<file path="config.mk">
export PLATFORM = asap7
export DESIGN_NAME = tinyalu_arbiter
export DESIGN_NICKNAME = d
export VERILOG_FILES = /design/src/rtl/tinyalu_arbiter.sv
export SDC_FILE = /design/constraint.sdc
export NUM_CORES = 1
export LEC_CHECK = 0
export ABC_AREA = 1
export ABC_CLOCK_PERIOD_IN_PS = 390
export BUFFER_PORTS_ARGS = -buffer_cell BUFx2_ASAP7_75t_R
export CAP_MARGIN = 40
export CORE_MARGIN = 0.75
export CORE_UTILIZATION = 45
export CORNER = TC
export DETAILED_ROUTE_END_ITERATION = 6
export PLACE_DENSITY = 0.79
export REMOVE_ABC_BUFFERS = 1
export SKIP_LAST_GASP = 1
export SLEW_MARGIN = 20
export SYNTH_ARGS = -nofsm -noshare
export SYNTH_HDL_FRONTEND = slang
export SYNTH_SLANG_ARGS = --single-unit
export TNS_END_PERCENT = 50
</file>
<file path="constraint.sdc">
# times in ps, capacitances in fF
create_clock -name clk -period 390 [get_ports clk]
set_clock_uncertainty 5 [all_clocks]
set_input_delay 58.5 -clock clk [delete_from_list [all_inputs] [get_ports clk]]
set_output_delay 58.5 -clock clk [all_outputs]
set_load 2 [all_outputs]
</file>
<file path="src/rtl/tinyalu_arbiter.sv">
// tinyalu_arbiter: round-robin arbiter sharing one TinyALU among NUM_REQ requesters
//
// Ports:
//   clk, reset_n           clock (rising edge), asynchronous active-low reset
//   req_valid/req_ready    per-requester request and one-hot accept strobe (combinational in IDLE)
//   req_a/req_b/req_op     packed per-requester operands (8b) and opcode (3b), slice i = requester i
//   rsp_valid              one-cycle one-hot response pulse to the granted requester
//   rsp_result/rsp_err     16b result and error flag, valid with rsp_valid
//   grant_id               index of current/last granted requester
//   busy                   high in every state except IDLE
//   alu_a/alu_b/alu_op     operands and opcode towards tinyalu
//   alu_start              start towards tinyalu, held until done
//   alu_done/alu_result    completion and result from tinyalu
//
// Build option: define TINYALU_ARB_TIMEOUT_EN to abort a WAIT that sees no alu_done
// within TIMEOUT cycles (response err=1, result 0).
module tinyalu_arbiter #(
  parameter int NUM_REQ = 4,
  parameter int TIMEOUT = 15,
  localparam int GW = $clog2(NUM_REQ)
) (
  input  logic                 clk,
  input  logic                 reset_n,
  input  logic [NUM_REQ-1:0]   req_valid,
  output logic [NUM_REQ-1:0]   req_ready,
  input  logic [8*NUM_REQ-1:0] req_a,
  input  logic [8*NUM_REQ-1:0] req_b,
  input  logic [3*NUM_REQ-1:0] req_op,
  output logic [NUM_REQ-1:0]   rsp_valid,
  output logic [15:0]          rsp_result,
  output logic                 rsp_err,
  output logic [GW-1:0]        grant_id,
  output logic                 busy,
  output logic [7:0]           alu_a,
  output logic [7:0]           alu_b,
  output logic [2:0]           alu_op,
  output logic                 alu_start,
  input  logic                 alu_done,
  input  logic [15:0]          alu_result
);
  localparam logic [1:0] S_IDLE = 2'd0;
  localparam logic [1:0] S_WAIT = 2'd1;
  localparam logic [1:0] S_NOP  = 2'd2;
  localparam logic [1:0] S_RESP = 2'd3;
  logic [1:0]    state_q, state_d;
  logic [GW-1:0] ptr_q, ptr_d;
  logic [GW-1:0] grant_q, grant_d;
  logic [7:0]    a_q, a_d, b_q, b_d;
  logic [2:0]    op_q, op_d;
  logic [15:0]   res_q, res_d;
  logic          err_q, err_d;
  logic [GW-1:0] win, cand;
  logic          found;
  logic [2:0]    win_op;
`ifdef TINYALU_ARB_TIMEOUT_EN
  localparam int CW = $clog2(TIMEOUT + 1);
  logic [CW-1:0] cnt_q, cnt_d;
`endif
  // Scan from ptr+1 upwards with wrap; the nearest valid requester wins.
  always_comb begin
    found = 1'b0;
    win   = ptr_q;
    cand  = ptr_q;
    for (int k = 1; k <= NUM_REQ; k++) begin
      cand = GW'((int'(ptr_q) + k) % NUM_REQ);
      if (!found && req_valid[cand]) begin
        found = 1'b1;
        win   = cand;
      end
    end
  end
  assign win_op     = req_op[3*int'(win) +: 3];
  assign req_ready  = (state_q == S_IDLE && found) ? NUM_REQ'(1) << win : '0;
  assign rsp_valid  = (state_q == S_RESP) ? NUM_REQ'(1) << grant_q : '0;
  assign rsp_result = res_q;
  assign rsp_err    = err_q;
  assign grant_id   = grant_q;
  assign busy       = state_q != S_IDLE;
  assign alu_a      = a_q;
  assign alu_b      = b_q;
  assign alu_op     = op_q;
  // NOP also pulses start: tinyalu expects a start for no_op but never answers it.
  assign alu_start  = state_q == S_WAIT || state_q == S_NOP;
  always_comb begin
    state_d = state_q;
    ptr_d   = ptr_q;
    grant_d = grant_q;
    a_d     = a_q;
    b_d     = b_q;
    op_d    = op_q;
    res_d   = res_q;
    err_d   = err_q;
`ifdef TINYALU_ARB_TIMEOUT_EN
    cnt_d   = (state_q == S_WAIT) ? cnt_q + 1'b1 : '0;
`endif
    case (state_q)
      S_IDLE: begin
        if (found) begin
          ptr_d   = win;
          grant_d = win;
          a_d     = req_a[8*int'(win) +: 8];
          b_d     = req_b[8*int'(win) +: 8];
          op_d    = win_op;
          res_d   = '0;
          err_d   = win_op > 3'd4;
          state_d = (win_op == 3'd0) ? S_NOP : (win_op > 3'd4) ? S_RESP : S_WAIT;
        end
      end
      S_WAIT: begin
        if (alu_done) begin
          res_d   = alu_result;
          state_d = S_RESP;
        end
`ifdef TINYALU_ARB_TIMEOUT_EN
        else if (cnt_q == CW'(TIMEOUT - 1)) begin
          err_d   = 1'b1;
          state_d = S_RESP;
        end
`endif
      end
      S_NOP:   state_d = S_RESP;
      default: state_d = S_IDLE;
    endcase
  end
  always_ff @(posedge clk or negedge reset_n) begin
    if (!reset_n) begin
      state_q <= S_IDLE;
      ptr_q   <= GW'(NUM_REQ - 1);
      grant_q <= '0;
      a_q     <= '0;
      b_q     <= '0;
      op_q    <= '0;
      res_q   <= '0;
      err_q   <= 1'b0;
    end else begin
      state_q <= state_d;
      ptr_q   <= ptr_d;
      grant_q <= grant_d;
      a_q     <= a_d;
      b_q     <= b_d;
      op_q    <= op_d;
      res_q   <= res_d;
      err_q   <= err_d;
    end
  end
`ifdef TINYALU_ARB_TIMEOUT_EN
  always_ff @(posedge clk or negedge reset_n) begin
    if (!reset_n) cnt_q <= '0;
    else cnt_q <= cnt_d;
  end
`endif
endmodule

</file>
After elaboration in Yosys (flattened, before gate mapping)
Index checks and enable logic that the tools add are counted.

Flip-flop bits (word level): 42. Bits of input ports: 99. Output and inout bits: 48. Word-level logic and storage cells: 69.

$add $sub $neg: 4. Multipliers: 1. Order comparisons: 5. Equality and inequality tests: 5. Shift operators: 5. Mux-type cells: 26. Reductions and logical operators: 15.

Operators by type and width (count): 32-bit by 6-bit indexed part select with 8-bit output (2); 16-bit 2-to-1 mux (2); 16-bit one-hot mux with 2 select lines (1); 2-bit 2-to-1 mux (8); 2-bit by 3-bit less-than comparator with 1-bit output, second input constant (4); 12-bit by 5-bit indexed part select with 3-bit output (1); 1-bit binary-select mux with 2-bit select (4); 1-bit 2-to-1 mux (8); 4-bit 2-to-1 mux (2); 1-bit by 2-bit left shift with 4-bit output, first input constant (2); 2-bit one-hot mux with 3 select lines (1); 2-bit by 1-bit adder with 2-bit output, second input constant (2); 2-bit adder, second input constant (2); 2-bit == test, second input constant (2); 1-bit logical AND (4); 2-bit by 2-bit multiplier with 4-bit output, first input constant (1); 2-bit inequality test, second input constant (2); 2-bit AND reduction (2); 2-bit nonzero test (2); 3-bit greater-than comparator, second input constant (1); 1-bit logical NOT (3); 3-bit logical NOT (1); 3-bit AND reduction (1); 2-bit by 1-bit == test with 1-bit output, second input constant (1); other kinds (2) (2).

Logic depth before layout (Yosys ltp)
Gate-level depths: netlist (run 1).

Word-level depth: 20. Depth in mapped cells: 15. Depth with buffers taken out: 13.

Worst setup path after synthesis (run 1)
Ideal clock, no wire load.

Path kind: flip-flop to output port. Start: register ptr_q[0]. End: output req_ready[0]. Arrival: 320.3 ps. Data required time: 326.5 ps. Setup slack: 6.2 ps. Cell stages (with the launch flop): 11. Buffers on the path: 3. Cells stage by stage: DFFASRHQNx1 BUFx6f BUFx12f NAND2x1 NAND2x1 NAND2x2 OAI21x1 AOI21x1 NOR2x2 BUFx2 AND3x1.

Cells in the longest elaborated chain, start to end: 15. Elaborated cells between the ends (all ways): 29. Those cells by class: 4 x add/sub; 1 x shift; 17 x mux; 7 x reduce/logical.

RTL lines: start: declaration (line 46) `logic [GW-1:0] ptr_q, ptr_d;`; start signal: assignment (line 128) `ptr_q <= GW'(NUM_REQ - 1);`; start signal: assignment (line 137) `ptr_q <= ptr_d;`; 2-bit by 1-bit adder with 2-bit output (line 65) `cand = GW'((int'(ptr_q) + k) % NUM_REQ);`; 1-bit binary-select mux with 2-bit select (line 66) `if (!found && req_valid[cand]) begin`; 1-bit 2-to-1 mux (implied by the code) (line 66); 1-bit 2-to-1 mux (line 66); 1-bit logical NOT (line 66); 1-bit logical AND (line 66); 1-bit 2-to-1 mux (line 66); 1-bit logical NOT (line 66); 1-bit logical AND (line 66); 1-bit 2-to-1 mux (line 66); 1-bit logical NOT (line 66); 1-bit logical AND (line 66); 2-bit 2-to-1 mux / 1-bit 2-to-1 mux (equally long branches) (line 66); 1-bit by 2-bit left shift with 4-bit output / 1-bit logical AND (equally long branches) (line 73) `assign req_ready = (state_q == S_IDLE && found) ? NUM_REQ'(1) << win : '0;`; 4-bit 2-to-1 mux (*) (line 73); end: declaration (line 25) `output logic [NUM_REQ-1:0] req_ready,`.

Mark *: on every way between the ends. The rest lies on a longest branch, timed or not. The select of a mux whose other input is x is not followed.

Final worst setup path (run 1)
Start: register ptr_q[0]. End: output req_ready[2].

The elaborated chain is that of the path after synthesis.

==> results of run 1 <==
[cell families after synthesis]
group / after synthesis / synth area share (%)
AO/OA/AOI/OAI: 152 / 38.2
XOR/XNOR: 1 / 0.362
buffers and inverters: 74 / 9.95
flip-flops: 42 / 36.0
other: 1 / 0.0988
AND/OR/NAND/NOR: 65 / 15.4
[cell type report]
cell class,count,area (um2)
inverter,55,2.51
timing repair buffer,199,16.4
tap,72,2.10
fill,540,31.8
multi-input combinational,218,24.7
sequential,42,15.9
tie,42,1.84
clock buffer,5,0.365
clock inverter,3,0.496
[worst paths after layout]
| check | startpoint | end |
|---|---|---|
| min reg2reg | alu_b[6]$_DFFE_PN0P_ | alu_b[6]$_DFFE_PN0P_ |
| max reg2reg | ptr_q[0]$_DFFE_PN1P_ | state_q[1]$_DFFE_PN0P_ |
| min in group asynchronous | reset_n | alu_a[1]$_DFFE_PN0P_ |
| min | alu_result[3] | rsp_result[3]$_DFFE_PN0P_ |
| max in group asynchronous | reset_n | ptr_q[1]$_DFFE_PN1P_ |
| max | ptr_q[0]$_DFFE_PN1P_ | req_ready[2] |
[worst max-delay path: cells and delay by family (launching register included)]
family	cells	cell delay, ps
compound gates	1	24
xor+xnor	1	39
flops	1	79
buf+inv	4	95
simple gates	4	83
[per-stage QoR]
step                      utilization [%]  setup TNS [ps]
after floorplan                         -           -3808
after global placement               61.4           -2.86
after detailed placement             61.4           -45.2
after CTS                            65.8            -259
after global routing                 66.9            -960
final                                66.9            -581
[synth_stat cells (2+ instances only)]
library cell / number
INVx3: 2
OA21x2: 64
NOR3x1: 2
INVx1: 53
NOR2x1: 13
AO21x1: 7
AOI21x1: 15
NAND2x2: 5
NAND2x1: 19
NOR2x2: 2
OAI21x1: 46
BUFx3: 5
AND3x1: 11
BUFx2: 9
AO22x1: 16
BUFx6f: 4
OR2x2: 2
NAND3x1: 5
DFFASRHQNx1: 42
AND2x2: 4
[flip-flops by register name, summed over array words and instances (netlist names)]
register,flops
rsp_result,16
alu_a,8
alu_b,8
alu_op,3
grant_id,2
ptr_q,2
state_q,2
rsp_err,1
[metal layers]
| metal | vias to the layer above | share of wire, % | GRT usage (%) |
|---|---|---|---|
| M1 | 1534 | - | - |
| M2 | 2059 | 33 | 22.8 |
| M3 | 310 | 49 | 22.2 |
| M4 | 102 | 11 | 3.01 |
| M5 | 0 | 7.4 | 4.87 |
| M6 | 0 | 0 | 0 |
| M7 | - | 0 | 0 |
[what timing repair did]
action                                  in CTS  in global routing
resized for setup                           31                 10
setup buffers                               22                  9
pin swaps                                   18                 17
hold buffers                                 0                  0
gates cloned                                 2                  0
endpoints found under the setup margin      22                 27
==> metrics.md, run 1 <==
| Metric | Value |
|---|---|
| GP Congestion | between 0.6 and 0.7 |
| WL per Instance | ~1.8 um |
| Wire length on M2 | 378 um |
| CP cell instances | BUFx3 -> XOR2x2 -> BUFx3 -> NAND2x2 -> NAND2x2 -> AOI211x1 -> NOR2x2 -> BUFx12f -> AND3x1 -> BUFx2 |
| Largest area contributor in the netlist | DFFASRHQNx1 |
| Grt total ovfl | 0 |
| Top cell type's share of synthesized area | a little over a third |
| Total GRT Usage | 10.8% |
| Skew-Pair Late Insertion Delay | roughly 58 ps |
| Min-Delay Path Depth | 2 |
| Vias in the first global route | approximately 4000 |
| Max-slew headroom | 36.4% |
| Outcome | finished, violations left |
| Placed inst area | between 50 and 60 um2 |
| Syn avg cell area | between 0.1 and 0.15 um2 |
| Layout cell share with drive strength beyond 1 | a little over half |
| Synth area leaders | DFFASRHQNx1, OA21x2, OAI21x1, INVx1, AO22x1 |
| Final Hold Vio Count | 0 |
| Sequential element share of the synthesized area | 36.0% |
| M3 WL | 562 um |
| Setup slack at placement | -10.0 ps |
| # DRC | 0 |
| Global-route wire length before repair | around 1900 um |
| YS warnings | 1 |
| Port Buffers | between 100 and 150 |
| Tmin final | approximately 450 ps |
| CTS sink count | 42 |
| Commonest cells after routing, fill and taps aside | BUFx2, OA21x2, INVx1 |
| Syn Inst Count | 335 |
| Final WS setup | -55.0 ps |
| Die area | between 100 and 150 um2 |
| H-Tree Depth | 2 |
| Largest net degree at the start of global routing | between 40 and 50 |
| Synthesized flop and latch total | 42 |
| Starting density of the core | a little under half |
| Final setup violation count | 25 |
| CP Data Arrival Time | roughly 380 ps |
| Tightest Pin Transition | 204 ps |
| Final ANT Viol Nets | 0 |
| Synth-to-Final Area Change | 45.3% |
| First DRT Iteration DRCs | between 70 and 80 |
| CTS clk-pin slew, worst paths | around 46 ps |
| Reg2Reg Depth | 15 |
| RSZ-0062 raised after global routing | yes |
| Non-Filler Instances | approximately 640 |
| Clk buf depth | 2 |
| Detailed-routed wire length on M4 | ~130 um |
| Placed cell count | 596 |
| # rows | 36 |
| Hold Crit Class | in -> reg |
| Final Hold Slack | approximately 9.5 ps |
| Main flop type after synthesis | DFFASRHQNx1 |
| Mapped cell area | 44.3 um2 |
| Die Y | 11.4 um |
| Setup CP Type | reg -> out |
| Overall die width | about 11 um |
| Core box area | 96.1 um2 |
| Final Instance Area | between 60 and 70 um2 |
| Setup slack, reg-to-reg | -37 ps |
| Final wirelength | between 1000 and 1500 um |
| CTS tree | built |
| Slowest CP cell | DFFASRHQNx1 |
| Tcrit/Tclk final | 114% |
| Post-layout nets | between 600 and 700 |
| CP endpoint kind | primary output |
| Post-DP HPWL | 876 um |
| Drt first pass iters | 4 |
| CP Max Fanout | 4 |
| Vias | 4005 |
| Violated checks | setup timing |
| Commonest non-fill, non-tap cell in the layout | BUFx2 |
| Critical Path RT | 327 ps |
| ANT cells | 0 |
| Fmax achieved | roughly 2200 MHz |
| Final Max Tran Viols | 0 |
| Netlist cell types | 29 |
| Max Cap Viol | 0 |
| FFs w/ async S/R, synth | 100% |
| Vias per cell | approximately 6.3 |
| CTS Buf Count | 5 |
| Clk root buf | BUFx2 |
| Crit-path max cell delay | roughly 79 ps |
| Crit path launch type | flip-flop |
| I/O pin total | between 100 and 150 |
Power of run 1 is not shown: default switching activity piles up to over one toggle a cycle in this logic, so the estimate is an artifact.
==> run 2, diff against run 1 <==
GPL_TIMING_DRIVEN = 0   (was default)
==> metrics.md, run 2 (synthesis gave the netlist of run 1 again) <==
| Metric | Value |
|---|---|
| Wire length on M2 | 416 um (+10%) |
| CP top delay family | buffers and inverters |
| GRT M3 Usage | 22.5% (+0.25 points) |
| Final setup violation count | 26 (+4.0%) |
| Largest net degree at the start of global routing | 43 (unchanged) |
| Capturing point of the worst reg2reg path | rsp_err$_DFFE_PN0P_ |
| Vias | 4089 (+2.1%) |
| Clk buf depth | 2 (unchanged) |
| Slowest CP cell | DFFASRHQNx1 |
| Final wirelength | 1200 um (+3.5%) |
| Critical Path RT | 327 ps (about the same) |
| Fmax achieved | 2310 MHz (+2.7%) |
| Global-route M2 utilization | 24.9% (+2.0 points) |
| CTS Buf Count | 5 (unchanged) |
| Tmin final | 433 ps (-11.6 ps) |
| Grt total ovfl | 0 (unchanged) |
| CP Max Fanout | 8 (+4) |
| Final ANT Viol Nets | 0 (unchanged) |
| Overall die width | 11.4 um (unchanged) |
| Port Buffers | 146 (unchanged) |
| CTS clk-pin slew, worst paths | 45 ps (about the same) |
| First DRT Iteration DRCs | 47 (-41%) |
| # rows | 36 (unchanged) |
| Synth-to-Final Area Change | 42.2% |
| Skew-Pair Late Insertion Delay | 58 ps (about the same) |
| Crit-path max cell delay | 68 ps (-11 ps) |
| Tcrit/Tclk final | 111% (-3.0 points) |
| Setup slack, reg-to-reg | -27 ps (+10 ps) |
| Max-slew headroom | 39.6% (+3.2 points) |
| Final WS setup | -43.5 ps (+11.6 ps) |
| Setup CP Type | reg -> out |
| Outcome | finished, violations left |
| GR peak layer | M2 |
| ANT cells | 0 (unchanged) |
| CTS tree | built |
| Reg2Reg Depth | 15 (unchanged) |
| CP Data Arrival Time | 370 ps (-12 ps) |
| Hold Crit Endpoint | rsp_result[3]$_DFFE_PN0P_ |
| H-Tree Depth | 2 (unchanged) |
| Post-layout nets | 655 (-1.1%) |
| Max FFs per register | 16 (unchanged) |
| Clk root buf | BUFx2 |
| Starting density of the core | 46.1% (unchanged) |
| Violated checks | setup timing |
| FILL cells | 552 (+2.2%) |
| GP Congestion | 0.556 (-8.0%) |
| Die Y | 11.4 um (unchanged) |
| CP endpoint kind | primary output |
| Min-Delay Path Depth | 2 (unchanged) |
| Final Max Tran Viols | 0 (unchanged) |
| Layout cell share with drive strength beyond 1 | 51.9% (-2.0 points) |
| Hold Crit Class | in -> reg |
| Worst Hold Launch | alu_result[3] |
| # DRC | 0 (unchanged) |
| Max Cap Viol | 0 (unchanged) |
| Detailed-routed wire length on M4 | 119 um (-7.8%) |
| Final Hold Vio Count | 0 (unchanged) |
| Drt first pass iters | 4 (unchanged) |
| CP cell instances | BUFx6f -> BUFx12f -> NAND2x1 -> AOI21x1 -> OAI21x1 -> NOR3x1 -> AOI21x1 -> BUFx6f -> AND3x1 -> BUFx3 |
| RSZ-0062 raised after global routing | yes |
| Commonest cells after routing, fill and taps aside | BUFx2, OA21x2, INVx1 |
| CTS sink count | 42 (unchanged) |
| M4 Usage GRT | 2.29% (-0.72 points) |
| Crit path launch type | flip-flop |
| Fin util | 65.5% (-1.4 points) |
| Vias per cell | 6.50 (+3.2%) |
| I/O pin total | 147 (unchanged) |
| Die area | 130 um2 (unchanged) |
| WP buf/inv | 4 (unchanged) |
| Commonest non-fill, non-tap cell in the layout | BUFx2 |
| Tightest Pin Transition | 193 ps (-10.4 ps) |
| Post-DP HPWL | 791 um (-9.7%) |
| WL per Instance | 1.90 um (+4.7%) |
| M3 WL | 588 um (+4.6%) |
| Global-route wire length before repair | 1890 um (+1.2%) |
| Total GRT Usage | 11.0% (+0.21 points) |
| Core box area | 96.1 um2 (unchanged) |
| Reg-to-reg startpoint | ptr_q[0]$_DFFE_PN1P_ |
| Vias in the first global route | 3931 (-2.6%) |
| Final Hold Slack | 8.44 ps (-1.07 ps) |
run 2: worst register-to-register path, stage by stage (launching register included):
cell and delay, ps:
DFFASRHQNx1 68, BUFx6f 26, BUFx12f 25, NAND2x1 21, NAND2x2 17, NAND2x2 20
OAI21x1 31, AOI21x1 25, OAI21x1 20, BUFx3 28, BUFx3 21, AOI21x1 14
NOR2x1 21, NAND2x2 22, INVx1 16, OAI22x1 13
run 2: cell type report:
type / count / area, um2 / share of cell area [%]
Sequential cell: 42 / 15.9 / 25.3
Timing Repair Buffer: 187 / 14.8 / 23.6
Tie cell: 42 / 1.84 / 2.92
Multi-Input combinational cell: 223 / 25.0 / 39.8
Tap cell: 72 / 2.10 / 3.34
Clock inverter: 3 / 0.306 / 0.487
Clock buffer: 5 / 0.365 / 0.579
Inverter: 55 / 2.51 / 3.99
run 2: how the worst max path moves through the flow:
stage,slack [ps],start,cells past startpoint,end
after floorplan,-97,ptr_q[0]$_DFFE_PN1P_,8,rsp_result[0]$_DFFE_PN0P_
after global placement,-158,ptr_q[0]$_DFFE_PN1P_,8,rsp_result[8]$_DFFE_PN0P_
after detailed placement,-164,ptr_q[0]$_DFFE_PN1P_,8,rsp_result[14]$_DFFE_PN0P_
after CTS,-36,ptr_q[0]$_DFFE_PN1P_,11,req_ready[0]
after global routing,-54,ptr_q[0]$_DFFE_PN1P_,10,req_ready[0]
final,-43,ptr_q[0]$_DFFE_PN1P_,10,req_ready[0]
run 2: routing by layer:
layer / vias up / share of wire, %
M7: - / 0
M6: 0 / 0
M5: 0 / 5.9
M4: 97 / 9.9
M3: 305 / 49
M2: 2161 / 35
M1: 1526 / -
run 2: timing repair:
item | in CTS | in global routing
setup buffers | 35 | 5
hold buffers | 0 | 0
resized for setup | 22 | 0
pin swaps | 19 | 7
gates cloned | 5 | 0
setup endpoints to repair | 46 | 26
run 2: through the flow:
step / TNS [ps] / setup WS (ps) / instance area (um2) / instances
2_1_floorplan: -3808 / -96.6 / 44.1 / 357
3_3_place_gp: -6217 / -158 / 56.9 / 575
3_5_place_dp: -6514 / -164 / 57.0 / 576
4_1_cts: -222 / -35.6 / 62.4 / 624
5_1_grt: -710 / -54.3 / 62.9 / 629
6_report: -407 / -43.5 / 62.9 / 629
Power of run 2 is left out for the same reason.
==> run 3, diff against run 2 <==
ABC_CLOCK_PERIOD_IN_PS = 370   (was 390)
CELL_PAD_IN_SITES_DETAIL_PLACEMENT = 1   (was default)
CELL_PAD_IN_SITES_GLOBAL_PLACEMENT = 1   (was default)
CORE_UTILIZATION = 34   (was 45)
CTS_CLUSTER_SIZE = 10   (was default)
PLACE_DENSITY = default   (was 0.79)
PLACE_DENSITY_LB_ADDON = 0.1   (was default)
clock period = 370 ps   (was 390 ps; I/O delays follow)
==> metrics.md, run 3 (synthesis gave the netlist of run 1 again) <==
| Metric | Value |
|---|---|
| Hold Crit Endpoint | rsp_result[14]$_DFFE_PN0P_ |
| Starting density of the core | 34.3% (-12 points) |
| CP cell instances | BUFx6f -> BUFx6f -> XOR2x2 -> INVx3 -> NOR2x2 -> NOR2x2 -> AOI21x1 -> INVx1 -> AOI21x1 -> BUFx6f -> AND3x1 -> BUFx3 |
| Capturing point of the worst reg2reg path | state_q[0]$_DFFE_PN0P_ |
| CP top delay family | buffers and inverters |
| Wire length on M2 | 509 um (+22%) |
| Placed cell count | 588 (+2.1%) |
| Final Hold Slack | 11.6 ps (+3.11 ps) |
| Worst Hold Launch | alu_result[14] |
| Port Buffers | 146 (unchanged) |
| Final Hold Vio Count | 0 (unchanged) |
| Setup CP Type | reg -> out |
| Detailed-routed wire length on M4 | 103 um (-13%) |
| Final WS setup | -61.2 ps (-17.7 ps) |
| CTS Buf Count | 5 (unchanged) |
| # DRC | 0 (unchanged) |
| Final wirelength | 1280 um (+7.0%) |
| Core box area | 129 um2 (+35%) |
| Final setup violation count | 28 (+7.7%) |
| Setup slack, reg-to-reg | -48 ps (-21 ps) |
| Die area | 167 um2 (+28%) |
| Drt first pass iters | 2 (-2) |
| WL per Instance | 2.00 um (+5.0%) |
| CP endpoint kind | primary output |
| CTS clk-pin slew, worst paths | 25 ps (-21 ps) |
| Layout cell share with drive strength beyond 1 | 51.2% (-0.72 points) |
| Clk root buf | BUFx4 |
| Grt total ovfl | 0 (unchanged) |
| Final Instance Area | 63.8 um2 (+1.3%) |
| Vias per cell | 6.27 (-3.6%) |
| Die Y | 12.9 um (+13%) |
| Tcrit/Tclk final | 117% |
| Reg-to-reg startpoint | ptr_q[0]$_DFFE_PN1P_ |
| RSZ-0062 raised after global routing | yes |
| Tightest Pin Transition | 199 ps (+5.66 ps) |
| Clk buf depth | 2 (unchanged) |
| Critical Path RT | 310 ps (-17 ps) |
| Commonest non-fill, non-tap cell in the layout | BUFx2 |
| ANT cells | 0 (unchanged) |
| Final ANT Viol Nets | 0 (unchanged) |
| I/O pin total | 147 (unchanged) |
| Min-Delay Path Depth | 2 (unchanged) |
| Skew-Pair Late Insertion Delay | 57 ps (about the same) |
| Tmin final | 431 ps |
| WP buf/inv | 6 (+2) |
| Slowest CP cell | DFFASRHQNx1 |
| M3 WL | 593 um (+0.85%) |
| Max Cap Viol | 0 (unchanged) |
| Placed inst area | 57.4 um2 (+0.61%) |
| Synth-to-Final Area Change | 44.1% |
| Largest net degree at the start of global routing | 43 (unchanged) |
| Post-DP HPWL | 828 um (+4.6%) |
| CTS sink count | 42 (unchanged) |
| # rows | 42 (+17%) |
| Hold Crit Class | in -> reg |
| CP Max Fanout | 6 (-2) |
| Global-route wire length before repair | 1930 um (+2.3%) |
| Vias | 4016 (-1.8%) |
| First DRT Iteration DRCs | 67 (+43%) |
| Reg2Reg Depth | 14 (-1) |
| Outcome | finished, violations left |
| H-Tree Depth | 2 (unchanged) |
| Final Max Tran Viols | 0 (unchanged) |
| Overall die width | 12.9 um (+13%) |
| Vias in the first global route | 3831 (-2.5%) |
| Total GRT Usage | 9.36% (-1.7 points) |
| GP Congestion | 0.544 (-2.1%) |
| Fmax achieved | between 2000 and 2500 MHz |
| CP Depth | 12 (+2) |
| Non-Filler Instances | 641 (+1.9%) |
| Violated checks | setup timing |
| Most frequent CP cell | BUFx6f |
| Crit-path max cell delay | 63 ps (-5 ps) |
| CTS tree | built |
| Crit path launch type | flip-flop |
| Max-slew headroom | 37.8% (-1.8 points) |
| Hold-fix buffers, CTS | 0 (unchanged) |
| CP Data Arrival Time | 371 ps (about the same) |
| Post-layout nets | 655 (unchanged) |
| Commonest cells after routing, fill and taps aside | BUFx2, OA21x2, INVx1 |
| Max FFs per register | 16 (unchanged) |
## run 3: cell types whose count changed in the layout (fill, tap and decap cells not counted), sizes merged
cell / delta
BUF: +2
INV: -2
## run 3: how the worst max path moves through the flow
stage	endpoint	startpoint	slack (ps)
detailed placement	rsp_result[12]$_DFFE_PN0P_	ptr_q[0]$_DFFE_PN1P_	-188
floorplan	rsp_result[0]$_DFFE_PN0P_	ptr_q[0]$_DFFE_PN1P_	-117
CTS	req_ready[2]	ptr_q[0]$_DFFE_PN1P_	-65
global route	req_ready[0]	ptr_q[0]$_DFFE_PN1P_	-77
global placement	rsp_result[4]$_DFFE_PN0P_	ptr_q[0]$_DFFE_PN1P_	-189
finish	req_ready[0]	ptr_q[0]$_DFFE_PN1P_	-61
## run 3: per-stage QoR
stage / setup slack [ps] / utilization, % / setup TNS, ps
finish: -61.2 / 49.4 / -969
global route: -76.8 / 49.4 / -1480
CTS: -64.6 / 48.0 / -1114
detailed placement: -188 / 44.4 / -7625
global placement: -189 / 44.3 / -7604
floorplan: -117 / - / -4716
## run 3: area by class of cell
class	instances	area [um2]
Timing Repair Buffer	187	15.2
Tie cell	42	1.84
Sequential cell	42	15.9
Clock buffer	7	0.919
Tap cell	84	2.45
Clock inverter	1	0.0729
Fill cell	963	65.4
Multi-Input combinational cell	223	24.9
Inverter	55	2.46
## run 3: per-layer routing
metal | part of all wire [%] | global-route usage [%] | vias up
M7 | 0 | 0 | -
M6 | 0 | 0 | 0
M5 | 5.7 | 3.44 | 0
M4 | 8.0 | 2.78 | 92
M3 | 46 | 18.0 | 236
M2 | 40 | 21.7 | 2162
M1 | - | - | 1526
## run 3: timing repair
item | 4_1_cts | 5_1_grt
gates resized for setup | 9 | 14
cloned | 5 | 0
endpoints found under the setup margin | 46 | 45
pin swaps | 18 | 12
setup buffers | 30 | 11
Power of run 3 is left out for the same reason.
